$ cat config.mk
export PLATFORM = asap7
export DESIGN_NAME = ks32_multiword_seq
export DESIGN_NICKNAME = d
export VERILOG_FILES = /design/src/rtl/ks_seq_pkg.sv /design/src/rtl/kogge_stone_32.sv /design/src/rtl/ks32_multiword_seq.sv
export SDC_FILE = /design/constraint.sdc
export NUM_CORES = 1
export LEC_CHECK = 0
export ABC_AREA = 1
export BUFFER_PORTS_ARGS = -buffer_cell BUFx3_ASAP7_75t_R
export CAP_MARGIN = 20
export CORE_MARGIN = 1.2
export CORE_UTILIZATION = 58
export CORNER = BC
export DETAILED_ROUTE_END_ITERATION = 6
export GPL_TIMING_DRIVEN = 0
export PLACE_DENSITY_LB_ADDON = 0.15
export SETUP_SLACK_MARGIN = 5.0
export SLEW_MARGIN = 20
export SYNTH_ARGS = -nofsm -noshare
export SYNTH_HDL_FRONTEND = slang
export SYNTH_SLANG_ARGS = --single-unit
$ cat constraint.sdc
# times in ps, capacitances in fF
create_clock -name clk -period 754 [get_ports clk]
set_input_delay 37.7 -clock clk [delete_from_list [all_inputs] [get_ports clk]]
set_output_delay 37.7 -clock clk [all_outputs]
set_load 0.5 [all_outputs]
$ cat src/rtl/ks_seq_pkg.sv
// Shared types for the multi-word Kogge-Stone sequencer.
// Holds the FSM state encoding and the limb width.
package ks_seq_pkg;

  localparam int LIMB_W = 32;

  localparam logic [1:0] S_IDLE = 2'd0;
  localparam logic [1:0] S_ADD  = 2'd1;
  localparam logic [1:0] S_CINC = 2'd2;
  localparam logic [1:0] S_DONE = 2'd3;

  typedef enum logic [1:0] {
    IDLE = S_IDLE,
    ADD  = S_ADD,
    CINC = S_CINC,
    DONE = S_DONE
  } state_t;

endpackage

$ cat src/rtl/kogge_stone_32.sv
// 32-bit Kogge-Stone parallel-prefix adder, no carry-in.
// Ports: a, b (addends), sum (a+b mod 2^32), cout (carry out).
module kogge_stone_32 (
  input  logic [31:0] a,
  input  logic [31:0] b,
  output logic [31:0] sum,
  output logic        cout
);

  logic [5:0][31:0] g;
  logic [5:0][31:0] p;

  always_comb begin
    g = '0;
    p = '0;
    g[0] = a & b;
    p[0] = a ^ b;
    for (int l = 1; l < 6; l++) begin
      for (int i = 0; i < 32; i++) begin
        if (i >= (1 << (l - 1))) begin
          g[l][i] = g[l-1][i] |
                    (p[l-1][i] & g[l-1][i - (1 << (l - 1))]);
          p[l][i] = p[l-1][i] & p[l-1][i - (1 << (l - 1))];
        end else begin
          g[l][i] = g[l-1][i];
          p[l][i] = p[l-1][i];
        end
      end
    end
  end

  // g[5][i] is the carry out of bit i
  assign sum  = p[0] ^ {g[5][30:0], 1'b0};
  assign cout = g[5][31];

endmodule

$ cat src/rtl/ks32_multiword_seq.sv
// Multi-word add/sub that reuses one 32-bit adder per limb, LSB first.
// Ports: in_valid/in_ready/op_sub/a/b in, out_valid/out_ready/result/cout out.
module ks32_multiword_seq
  import ks_seq_pkg::*;
#(
  parameter int WORDS = 4,
  parameter int IDXW  = $clog2(WORDS)
) (
  input  logic                  clk,
  input  logic                  rst_n,
  input  logic                  in_valid,
  output logic                  in_ready,
  input  logic                  op_sub,
  input  logic [WORDS*32-1:0]   a,
  input  logic [WORDS*32-1:0]   b,
  output logic                  out_valid,
  input  logic                  out_ready,
  output logic [WORDS*32-1:0]   result,
  output logic                  cout
);

  localparam int W = WORDS * LIMB_W;

  state_t              state_q, state_d;
  logic [IDXW-1:0]     idx_q, idx_d;
  logic                carry_q, carry_d;
  logic                sub_q, sub_d;
  logic [W-1:0]        a_q, a_d;
  logic [W-1:0]        b_q, b_d;
  logic [W-1:0]        r_q, r_d;
  logic [LIMB_W-1:0]   tmp_q, tmp_d;
  logic                c1_q, c1_d;

  logic [LIMB_W-1:0]   ks_a, ks_b, ks_sum;
  logic                ks_cout;
  logic                last;

  assign last = (idx_q == IDXW'(WORDS - 1));

  // Adder input mux: CINC adds 1 to the held limb sum,
  // otherwise the current limb pair (b inverted for subtract).
  always_comb begin
    ks_a = a_q[idx_q*LIMB_W +: LIMB_W];
    ks_b = b_q[idx_q*LIMB_W +: LIMB_W] ^ {LIMB_W{sub_q}};
    if (state_q == CINC) begin
      ks_a = tmp_q;
      ks_b = LIMB_W'(1);
    end
  end

  kogge_stone_32 u_add (
    .a    (ks_a),
    .b    (ks_b),
    .sum  (ks_sum),
    .cout (ks_cout)
  );

  always_comb begin
    state_d = state_q;
    idx_d   = idx_q;
    carry_d = carry_q;
    sub_d   = sub_q;
    a_d     = a_q;
    b_d     = b_q;
    r_d     = r_q;
    tmp_d   = tmp_q;
    c1_d    = c1_q;
    unique case (state_q)
      IDLE: begin
        if (in_valid) begin
          a_d     = a;
          b_d     = b;
          sub_d   = op_sub;
          carry_d = op_sub;
          idx_d   = '0;
          state_d = ADD;
        end
      end
      ADD: begin
        tmp_d = ks_sum;
        c1_d  = ks_cout;
        if (carry_q) begin
          state_d = CINC;
        end else begin
          r_d[idx_q*LIMB_W +: LIMB_W] = ks_sum;
          carry_d = ks_cout;
          if (last) state_d = DONE;
          else      idx_d   = idx_q + 1'b1;
        end
      end
      CINC: begin
        r_d[idx_q*LIMB_W +: LIMB_W] = ks_sum;
        // at most one of these is set; OR is safe
        carry_d = c1_q | ks_cout;
        if (last) begin
          state_d = DONE;
        end else begin
          idx_d   = idx_q + 1'b1;
          state_d = ADD;
        end
      end
      DONE: begin
        if (out_ready) state_d = IDLE;
      end
      default: state_d = IDLE;
    endcase
  end

  always_ff @(posedge clk or negedge rst_n) begin
    if (!rst_n) begin
      state_q <= IDLE;
      idx_q   <= '0;
      carry_q <= 1'b0;
      sub_q   <= 1'b0;
      a_q     <= '0;
      b_q     <= '0;
      r_q     <= '0;
      tmp_q   <= '0;
      c1_q    <= 1'b0;
    end else begin
      state_q <= state_d;
      idx_q   <= idx_d;
      carry_q <= carry_d;
      sub_q   <= sub_d;
      a_q     <= a_d;
      b_q     <= b_d;
      r_q     <= r_d;
      tmp_q   <= tmp_d;
      c1_q    <= c1_d;
    end
  end

  // Partial limbs never leave the block
  assign in_ready  = (state_q == IDLE);
  assign out_valid = (state_q == DONE);
  assign result    = out_valid ? r_q : '0;
  assign cout      = out_valid & carry_q;

endmodule

* Word-level counts from Yosys, hierarchy flattened
Index checks and enable logic that the tools add are counted.
Widths: inputs -> output; s select.
** Word-level totals
- Logic and storage cells :: 412
- Input port bits :: 261
- Output and inout bits :: 131
- Register bits after elaboration :: 423
** Cells by class
- Multiplexer cells :: 19
- $add $sub $neg :: 2
- Eq/ne operators :: 8
- Shift operators :: 4
- Reduce and logical (&&, ||, !) cells :: 8
- Bitwise logic cells :: 362
** Operators by type and width (number)
- $mux 128 :: 2
- $pmux 128 s2 :: 1
- $shiftx 128x8->32 :: 2
- $and 1x1->1 :: 228
- $or 1x1->1 :: 130
- $bwmux 128 :: 1
- $shift 32x34->128 const A :: 1
- $shiftx 32x34->128 :: 1
- $xor 32x32->32 :: 3
- $mux 32 :: 2
- $neg 7->34 :: 1
- $and 32x32->32 :: 1
- $mux 2 :: 8
- $pmux 2 s4 :: 1
- $eq 2x2->1 const B :: 3
- $pmux 2 s3 :: 1
- $reduce_and 2->1 :: 3
- $reduce_and 3->1 :: 2
- $ne 2x2->1 const B :: 2
- $ne 3x3->1 const B :: 1
- $pmux 1 s3 :: 1
- $reduce_bool 3->1 :: 1
- $add 2x1->2 const B :: 1
- $eq 2x1->1 const B :: 1
- other kinds (4) :: 5

* Logic depth before layout (Yosys ltp)
Gate-level depths: netlist (run 1).
- Word-level depth :: 18
- Mapped depth :: 20
- Mapped depth without buffers :: 18

* Cells and area by module
A second synthesis (run 1) with hierarchy kept.
** Unflattened totals
- Cells, all modules :: 3060
- Area, all modules :: 407.234 um^2
** By module, submodules not included
- ks32_multiword_seq :: seq. area each 160.351 um^2, area an instance 355.898 um^2, cells an instance 2591, instances 1
- kogge_stone_32 :: seq. area each 0.000 um^2, area an instance 51.336 um^2, cells an instance 469, instances 1

* Worst setup path before layout (run 1)
OpenSTA, ideal clock, no wires.
- Kind :: flip-flop to flip-flop
- Start :: register idx_q[1]
- End :: register tmp_q[18]
- Required time :: 738.8 ps
- Setup slack :: 397.2 ps
- Buffers on the path :: 3
- Period minus slack after synthesis :: 356.8 ps
- Library setup time :: 15.2 ps
- Data arrival time :: 341.6 ps
- Cell stages (with the launch flop) :: 21
- Cell sequence :: DFFASRHQNx1 BUFx12f INVx5 NOR2x2 BUFx6f BUFx12f AOI22x1 NAND2x1 AND2x2 NOR2x1 NOR2x1 FAx1 AOI21x1 OAI21x1 OAI21x1 NAND2x1 NAND2x1 INVx1 OAI21x1 XOR2x2 AOI21x1
** On the way
- Longest elaborated chain between the ends :: 14
- Elaborated cells between the ends (all ways) :: 57
- Those cells by class :: shift (2); mux (2); bitwise (53)
** RTL lines
- start: declaration :: line ks32_multiword_seq.sv:25 : logic [IDXW-1:0] idx_q, idx_d;
- start signal: assignment :: line ks32_multiword_seq.sv:122 : idx_q <= idx_d;
- $shiftx 128x8->32 :: line ks32_multiword_seq.sv:44 : ks_b = b_q[idx_q*LIMB_W +: LIMB_W] ^ {LIMB_W{sub_q}};
- $xor 32x32->32 :: line ks32_multiword_seq.sv:44
- $mux 32 :: line ks32_multiword_seq.sv:45 : if (state_q == CINC) begin
- $xor 32x32->32 / $and 32x32->32 (equally long branches) :: line kogge_stone_32.sv:17, kogge_stone_32.sv:16
- $and 1x1->1 :: line kogge_stone_32.sv:22 : (p[l-1][i] & g[l-1][i - (1 << (l - 1))]);
- $or 1x1->1 :: line kogge_stone_32.sv:21 : g[l][i] = g[l-1][i] |
- $and 1x1->1 :: line kogge_stone_32.sv:22
- $or 1x1->1 :: line kogge_stone_32.sv:21
- $and 1x1->1 :: line kogge_stone_32.sv:22
- $or 1x1->1 :: line kogge_stone_32.sv:21
- $and 1x1->1 :: line kogge_stone_32.sv:22
- $or 1x1->1 (2 in a row) :: line kogge_stone_32.sv:21
- $xor 32x32->32 * :: line kogge_stone_32.sv:33 : assign sum = p[0] ^ {g[5][30:0], 1'b0};
- end signal: assignment :: line ks32_multiword_seq.sv:128 : tmp_q <= tmp_d;
- end: declaration :: line ks32_multiword_seq.sv:31 : logic [LIMB_W-1:0] tmp_q, tmp_d;
Mark *: on every way between the ends. The rest lies on a longest branch, timed or not.
A chain may end at the register's enable or synchronous reset.

* Worst setup path after layout (run 1)
- Start :: register idx_q[1]
- End :: register r_q[74]
** On the way
- Longest elaborated chain between the ends :: 18
- Elaborated cells between the ends (all ways) :: 356
- Those cells by class :: add/sub (1); shift (4); mux (5); bitwise (346)
** RTL lines
- $shiftx 128x8->32 :: line ks32_multiword_seq.sv:44
- $xor 32x32->32 :: line ks32_multiword_seq.sv:44
- $mux 32 :: line ks32_multiword_seq.sv:45
- $xor 32x32->32 / $and 32x32->32 (equally long branches) :: line kogge_stone_32.sv:17, kogge_stone_32.sv:16
- $and 1x1->1 (on tied branches) :: line kogge_stone_32.sv:22, kogge_stone_32.sv:23
- $or 1x1->1 / $and 1x1->1 (equally long branches) :: line kogge_stone_32.sv:21, kogge_stone_32.sv:22
- $and 1x1->1 / $or 1x1->1 (equally long branches) :: line kogge_stone_32.sv:22, kogge_stone_32.sv:21
- $or 1x1->1 / $and 1x1->1 (equally long branches) :: line kogge_stone_32.sv:21, kogge_stone_32.sv:22
- [... 2 more ...]
- $and 1x1->1 / $or 1x1->1 (equally long branches) :: line kogge_stone_32.sv:22, kogge_stone_32.sv:21
- $or 1x1->1 / $and 1x1->1 (equally long branches) :: line kogge_stone_32.sv:21, kogge_stone_32.sv:22
- $or 1x1->1 :: line kogge_stone_32.sv:21
- $xor 32x32->32 :: line kogge_stone_32.sv:33
- $shiftx 32x34->128 :: line ks32_multiword_seq.sv:85, ks32_multiword_seq.sv:92
- $bwmux 128 * :: line ks32_multiword_seq.sv:85, ks32_multiword_seq.sv:92
- $mux 128 :: line ks32_multiword_seq.sv:82 : if (carry_q) begin
- $pmux 128 s2 * :: line ks32_multiword_seq.sv:68 : unique case (state_q)
- end signal: assignment :: line ks32_multiword_seq.sv:127 : r_q <= r_d;
- end: declaration :: line ks32_multiword_seq.sv:30 : logic [W-1:0] r_q, r_d;
Mark *: on every way between the ends. The rest lies on a longest branch, timed or not. The select of a mux whose other input is x is not followed.

==> out/results.ini, run 1 <==
[detailed_routing]
vias=33705
first_pass_iters=5
drt_iter0_drc=805
drcViolationCount=0
totalWireLength_um=12200
ant_nets=0
wl_m4_um=1950
wl_per_cell_um=2.63
viasPerCell=7.28
m3WireLength_um=6250
m2_length_um=3390

[sta]
period_share_pct=58.2
drv_slew=0
setup_violations=0
hold_slack_ps=2.85
finalClockSkew_ps=11.0
worst_pin_slew_ps=302
setup_tns_ps=0
grt_setup_unrepaired=false
finalHoldViolCount=0
slew_headroom_pct=5.57
max_freq_mhz=2280
fin_crit_ps=439

[yosys]
syn_inst=2910
ys_seq_elements=423
synth_area_leaders=DFFASRHQNx1 41%, NAND2x1 8.0%, NOR2x1 6.3%, AOI21x1 6.1%, OAI21x1 5.1%
synth_area_sq_um=389
ys_seq_area_share_pct=41.3
ys_types=40
syn_area_per_cell_sq_um=0.134
yosys.area.top_type=DFFASRHQNx1
ys_warn_count=1
synth_top_area_share_pct=41.3

[clock_network]
clkSlewWorstSetupHoldPaths_ps=16
clk_path_buf_depth=3
cts_setup_buffers=0
htreeDepth=1
cts_tree=done
cts_sinks=423
clk_latency_ps=78
cts_resized=0
cts_buffers=22
postCtsHoldBufs=600
clk_root_buffer_cell=BUFx8

[placed_design]
port_buffers=390
dp_hpwl_um=8770
gp_congestion=0.649

[cells_and_area]
antennaDiodeCount=0
drive_gt1_share_pct=39.5
syn_to_final_growth_pct=30.0
seq_area_sq_um=160
multi_input_area_sq_um=196
fin_nets=4640
nFillCells=2969

[grt]
grt_pass1_wl_um=17700
grt_pass1_vias=30803
grt_max_degree=121
grt-ovfl-total=0
track_usage_pct=17.7

[floorplanning]
rows=95
ios=392
die_w_um=28.3
start_util_pct=58.7
dieArea_sq_um=800
die_h_um=28.3
core_region_area_sq_um=662

[critical_path]
end_kind=flop
cp_data_required_time_ps=814
crit_type=flop to flop
cp_max_fo=10
crit_arrival_ps=498
setup.worst_path.start_class=flop

[hold_path]
min_path_type=primary input to flop

[outcome]
status=finished, final reports clean

[flow_run]
cap_violations=0

==> synth_stat cells (all sizes together) <==
master	number
DFFASRHQN	423
INV	393
NAND2	368
NOR2	294
AOI21	204
OA21	194
AND2	188
OAI21	171
BUF	169
AO21	168
AND3	149
AOI22	60
XOR2	50
NAND3	20
XNOR2	17
OR2	15
NOR3	9
OAI22	6
AO31	3
AOI211	3
AO221	1
AO32	1
FA	1
MAJ	1
OA22	1
TIEHI	1
==> layout by cell type (no fill, tap or decap), types with 4 or more instances in the layout <==
cell type,Yosys,layout
NAND2x2,12,12
INVx1,381,381
OR2x2,15,15
BUFx16f,0,22
INVx5,1,4
BUFx3,19,408
OAI22x1,6,6
NOR3x1,9,9
BUFx8,0,5
BUFx12f,8,8
NAND2x1,356,356
BUFx6f,9,9
AND3x1,149,149
AND2x2,187,187
NOR2x2,14,14
AOI22x1,60,60
TIEHIx1,1,423
AO21x1,167,167
NOR2x1,280,280
OAI21x1,171,171
BUFx4f,6,6
AOI21x1,204,204
BUFx2,124,757
DFFASRHQNx1,423,423
INVx2,9,9
NAND3x1,20,20
BUFx24,0,4
XOR2x2,49,49
XNOR2x2,17,17
OA21x2,194,194
==> stage by stage <==
step / worst slack, ps / utilization, % / area (sq um) / cells
2_1_floorplan: 397 / - / 407 / 3332
6_report: 315 / 76.3 / 505 / 4631
3_5_place_dp: 336 / 67.9 / 450 / 3964
4_1_cts: 334 / 75.8 / 502 / 4603
5_1_grt: 304 / 76.3 / 505 / 4631
3_3_place_gp: 330 / 67.7 / 448 / 3960
==> logic make-up after synthesis <==
group,count (synthesis),synth area share [%]
flops,423,41.3
fa+ha+maj,2,0.0863
other cells,1,0.0113
simple gates,1043,24.4
buf+inv,562,8.40
xor+xnor,67,2.77
compound gates,812,23.0
==> worst max-delay path, stage by stage, from the launching register on <==
cell,delay (ps)
DFFASRHQNx1,49
BUFx12f,19
INVx5,17
NOR2x2,15
BUFx6f,22
BUFx12f,20
AOI22x1,14
NAND2x1,12
AND2x2,22
NOR2x1,13
NOR2x1,16
FAx1,26
AOI21x1,15
OAI21x1,22
OAI21x1,19
NAND2x1,19
NAND2x1,17
XOR2x2,33
NAND2x1,12
OA21x2,17
==> final cells by class <==
cell class	count	share of cell area, %
Tap cell	238	1.37
Buffer	169	3.00
Clock buffer	33	1.54
Timing Repair Buffer	1022	16.3
Inverter	393	3.46
Tie cell	423	3.66
Sequential cell	423	31.7
Clock inverter	6	0.165
Multi-Input combinational cell	1924	38.7
==> flip-flops by register name, summed over array words and instances (netlist names) <==
signal	flops
carry_q	1
c1_q	1
b_q	128
state_q	2
tmp_q	32
idx_q	2
sub_q	1
r_q	128
a_q	128
==> metal layers <==
metal,track usage (%),share of wire [%],vias up
M1,-,-,11758
M2,37.4,28,18011
M3,38.6,51,3480
M4,5.40,16,452
M5,4.89,4.6,4
M6,0,0.0082,0
M7,0,0,-
==> final timing paths <==
kind | from | to | slack, ps | cells past startpoint
max reg2reg | idx_q[1] | r_q[74] | 315 | 19
max in group asynchronous | rst_n | b_q[39] | 502 | 9
max | idx_q[1] | r_q[74] | 315 | 19
min reg2reg | c1_q | c1_q | 40 | 1
min in group asynchronous | rst_n | r_q[66] | 5 | 5
min | a[78] | a_q[78] | 3 | 4
Power of run 1 is left out: the tool's default activity adds up to more than one toggle a clock period on the data nets, which glitch-free logic cannot reach.
==> run 2: changes to the inputs <==
Settings changed: CORE_UTILIZATION 58 to 54.
Clock period 754 ps to 363 ps, I/O delays scaled along.
==> run 2 against run 1 <==
Count of clock-buffer cells in the layout decreased by 3. The run now ends with setup timing unresolved. Critical path type unchanged. Design area increased by 9.4%. Utilization up 1.8 points. Worst hold slack got worse by 0.34 ps. Non-clock buffer count increased by 557. Critical path depth fell by 2. Register-to-register slack worse by 360 ps.
==> out/results.ini, run 2 (synthesized netlist as in run 1, its figures left out) <==
[placed_design]
place_ws_ps=-55.3  ; -391 ps
dpl_cell_area_sq_um=450  ; about the same
gp_congestion=0.630  ; -3.0%
dp_hpwl_um=8870  ; +1.2%
dp_cells=3971  ; +0.18%
port_buffers=390  ; unchanged

[detailed_routing]
drcViolationCount=0  ; unchanged
first_pass_iters=4  ; -1
ant_nets=0  ; unchanged
totalWireLength_um=14100  ; +16%
drt_iter0_drc=816  ; +1.4%
vias=37636  ; +12%
viasPerCell=7.24  ; -0.48%
wl_per_cell_um=2.72  ; +3.5%

[grt]
track_usage_pct=17.3  ; -0.39 points
grt_pass1_vias=32597  ; +5.8%
grt-ovfl-total=0  ; unchanged
grt_pass1_wl_um=18600  ; +5.4%
grt_max_degree=126  ; +4.1%

[floorplanning]
core_region_area_sq_um=707  ; +6.8%
rows=98  ; +3.2%
die_h_um=29.2  ; +3.3%
dieArea_sq_um=854  ; +6.8%
die_w_um=29.2  ; +3.3%
start_util_pct=54.9  ; -3.8 points
ios=392  ; unchanged

[clock_network]
clk_root_buffer_cell=BUFx8
cts_sinks=423  ; unchanged
cts_tree=done
clk_path_buf_depth=3  ; unchanged
clkSlewWorstSetupHoldPaths_ps=22  ; +5 ps
clk_latency_ps=79  ; about the same
cts_buffers=22  ; unchanged
htreeDepth=1  ; unchanged

[critical_path]
r2r_start=idx_q[0]
startpoint=idx_q[0]
end_kind=flop
cp_data_required_time_ps=420  ; -394 ps
setup.worst_path.start_class=flop
cp_max_fo=10  ; unchanged
crit_arrival_ps=460  ; -38 ps
crit_type=flop to flop
reg2reg_slack_ps=-40  ; -356 ps

[cells_and_area]
drive_gt1_share_pct=47.3  ; +7.7 points
reg.largest.list=a_q: 128 flops, b_q: 128 flops, r_q: 128 flops
multi_input_area_sq_um=198  ; +1.3%
mostFrequentLayoutCell=BUFx2
nFillCells=2810  ; -5.4%
final_cells=5196  ; +12%
fin_nets=5197  ; +12%
final_cell_mix=1,183 x BUFx2, 510 x BUFx3, 423 x DFFASRHQNx1, 423 x TIEHIx1, 378 x INVx1
syn_to_final_growth_pct=42.2
design_area_sq_um=552  ; +9.4%
antennaDiodeCount=0  ; unchanged
seq_area_sq_um=160  ; unchanged

[flow_run]
cap_violations=0  ; unchanged

[sta]
slew_headroom_pct=11.5  ; +5.9 points
max_freq_mhz=2480  ; +8.7%
setup_tns_ps=-2790  ; -2790 ps
grt_setup_unrepaired=true
period_share_pct=111  ; +53 points
finalClockSkew_ps=11.0  ; -0.0129 ps
setup_violations=131  ; +131
setup_slack_ps=-40.4  ; -356 ps
fin_crit_ps=403  ; -35.2 ps
finalHoldViolCount=0  ; unchanged
worst_pin_slew_ps=283  ; -18.8 ps
drv_slew=0  ; unchanged

[hold_path]
min_from=b[61]
min_path_type=primary input to flop

[outcome]
status=complete, but fails checks
failed_checks=setup timing

## run 2: path summary, 6_finish.rpt
path,to,cells after the start
max in group asynchronous,a_q[105],10
max reg2reg,r_q[20],17
max,r_q[20],17
min in group asynchronous,r_q[79],6
min reg2reg,c1_q,1
min,b_q[61],6
## run 2: critical path, cell delays in order, from the launching register on
cell         delay (ps)
DFFASRHQNx1          44
BUFx12               22
AND2x4               18
BUFx2                33
AOI22x1              16
NAND2x1              22
AND2x2               24
NOR2x1               17
FAx1                 27
AOI21x1              15
OAI21x1              19
BUFx6f               16
OAI21x1              12
AOI21x1              19
BUFx3                17
OAI21x1               8
XOR2x2               30
AOI21x1              12
## run 2: through the flow
step                      utilization [%]  hold slack [ps]
after floorplan                         -             1.25
after global routing                 78.1            0.607
after detailed placement             63.6             22.5
after CTS                            74.5            -37.6
final                                78.1             2.51
after global placement               63.4             33.6
## run 2: timing repair
item / in CTS / in global routing
endpoints found under the setup margin: 130 / 135
endpoints found under the hold margin: 387 / 151
pin swaps: 69 / 77
cloned: 0 / 1
setup buffers: 63 / 60
hold buffers: 816 / 247
## run 2: cell type report
class,instances,area share (%)
multi-input combinational,1924,35.9
sequential,423,29.0
timing repair buffer,1580,22.7
tie,423,3.35
inverter,393,3.19
buffer,168,2.90
clock buffer,30,1.46
tap,246,1.30
clock inverter,9,0.179
## run 2: layer usage
layer | up-vias | global-route usage (%) | routed length, um
M6 | 2 | 0.0570 | 11
M1 | 12870 | - | -
M2 | 19659 | 37.1 | 3750
M7 | - | 0.130 | 6
M3 | 4375 | 37.9 | 7210
M5 | 10 | 4.71 | 883
M4 | 720 | 4.50 | 2260
Power of run 2 is left out for the same reason.
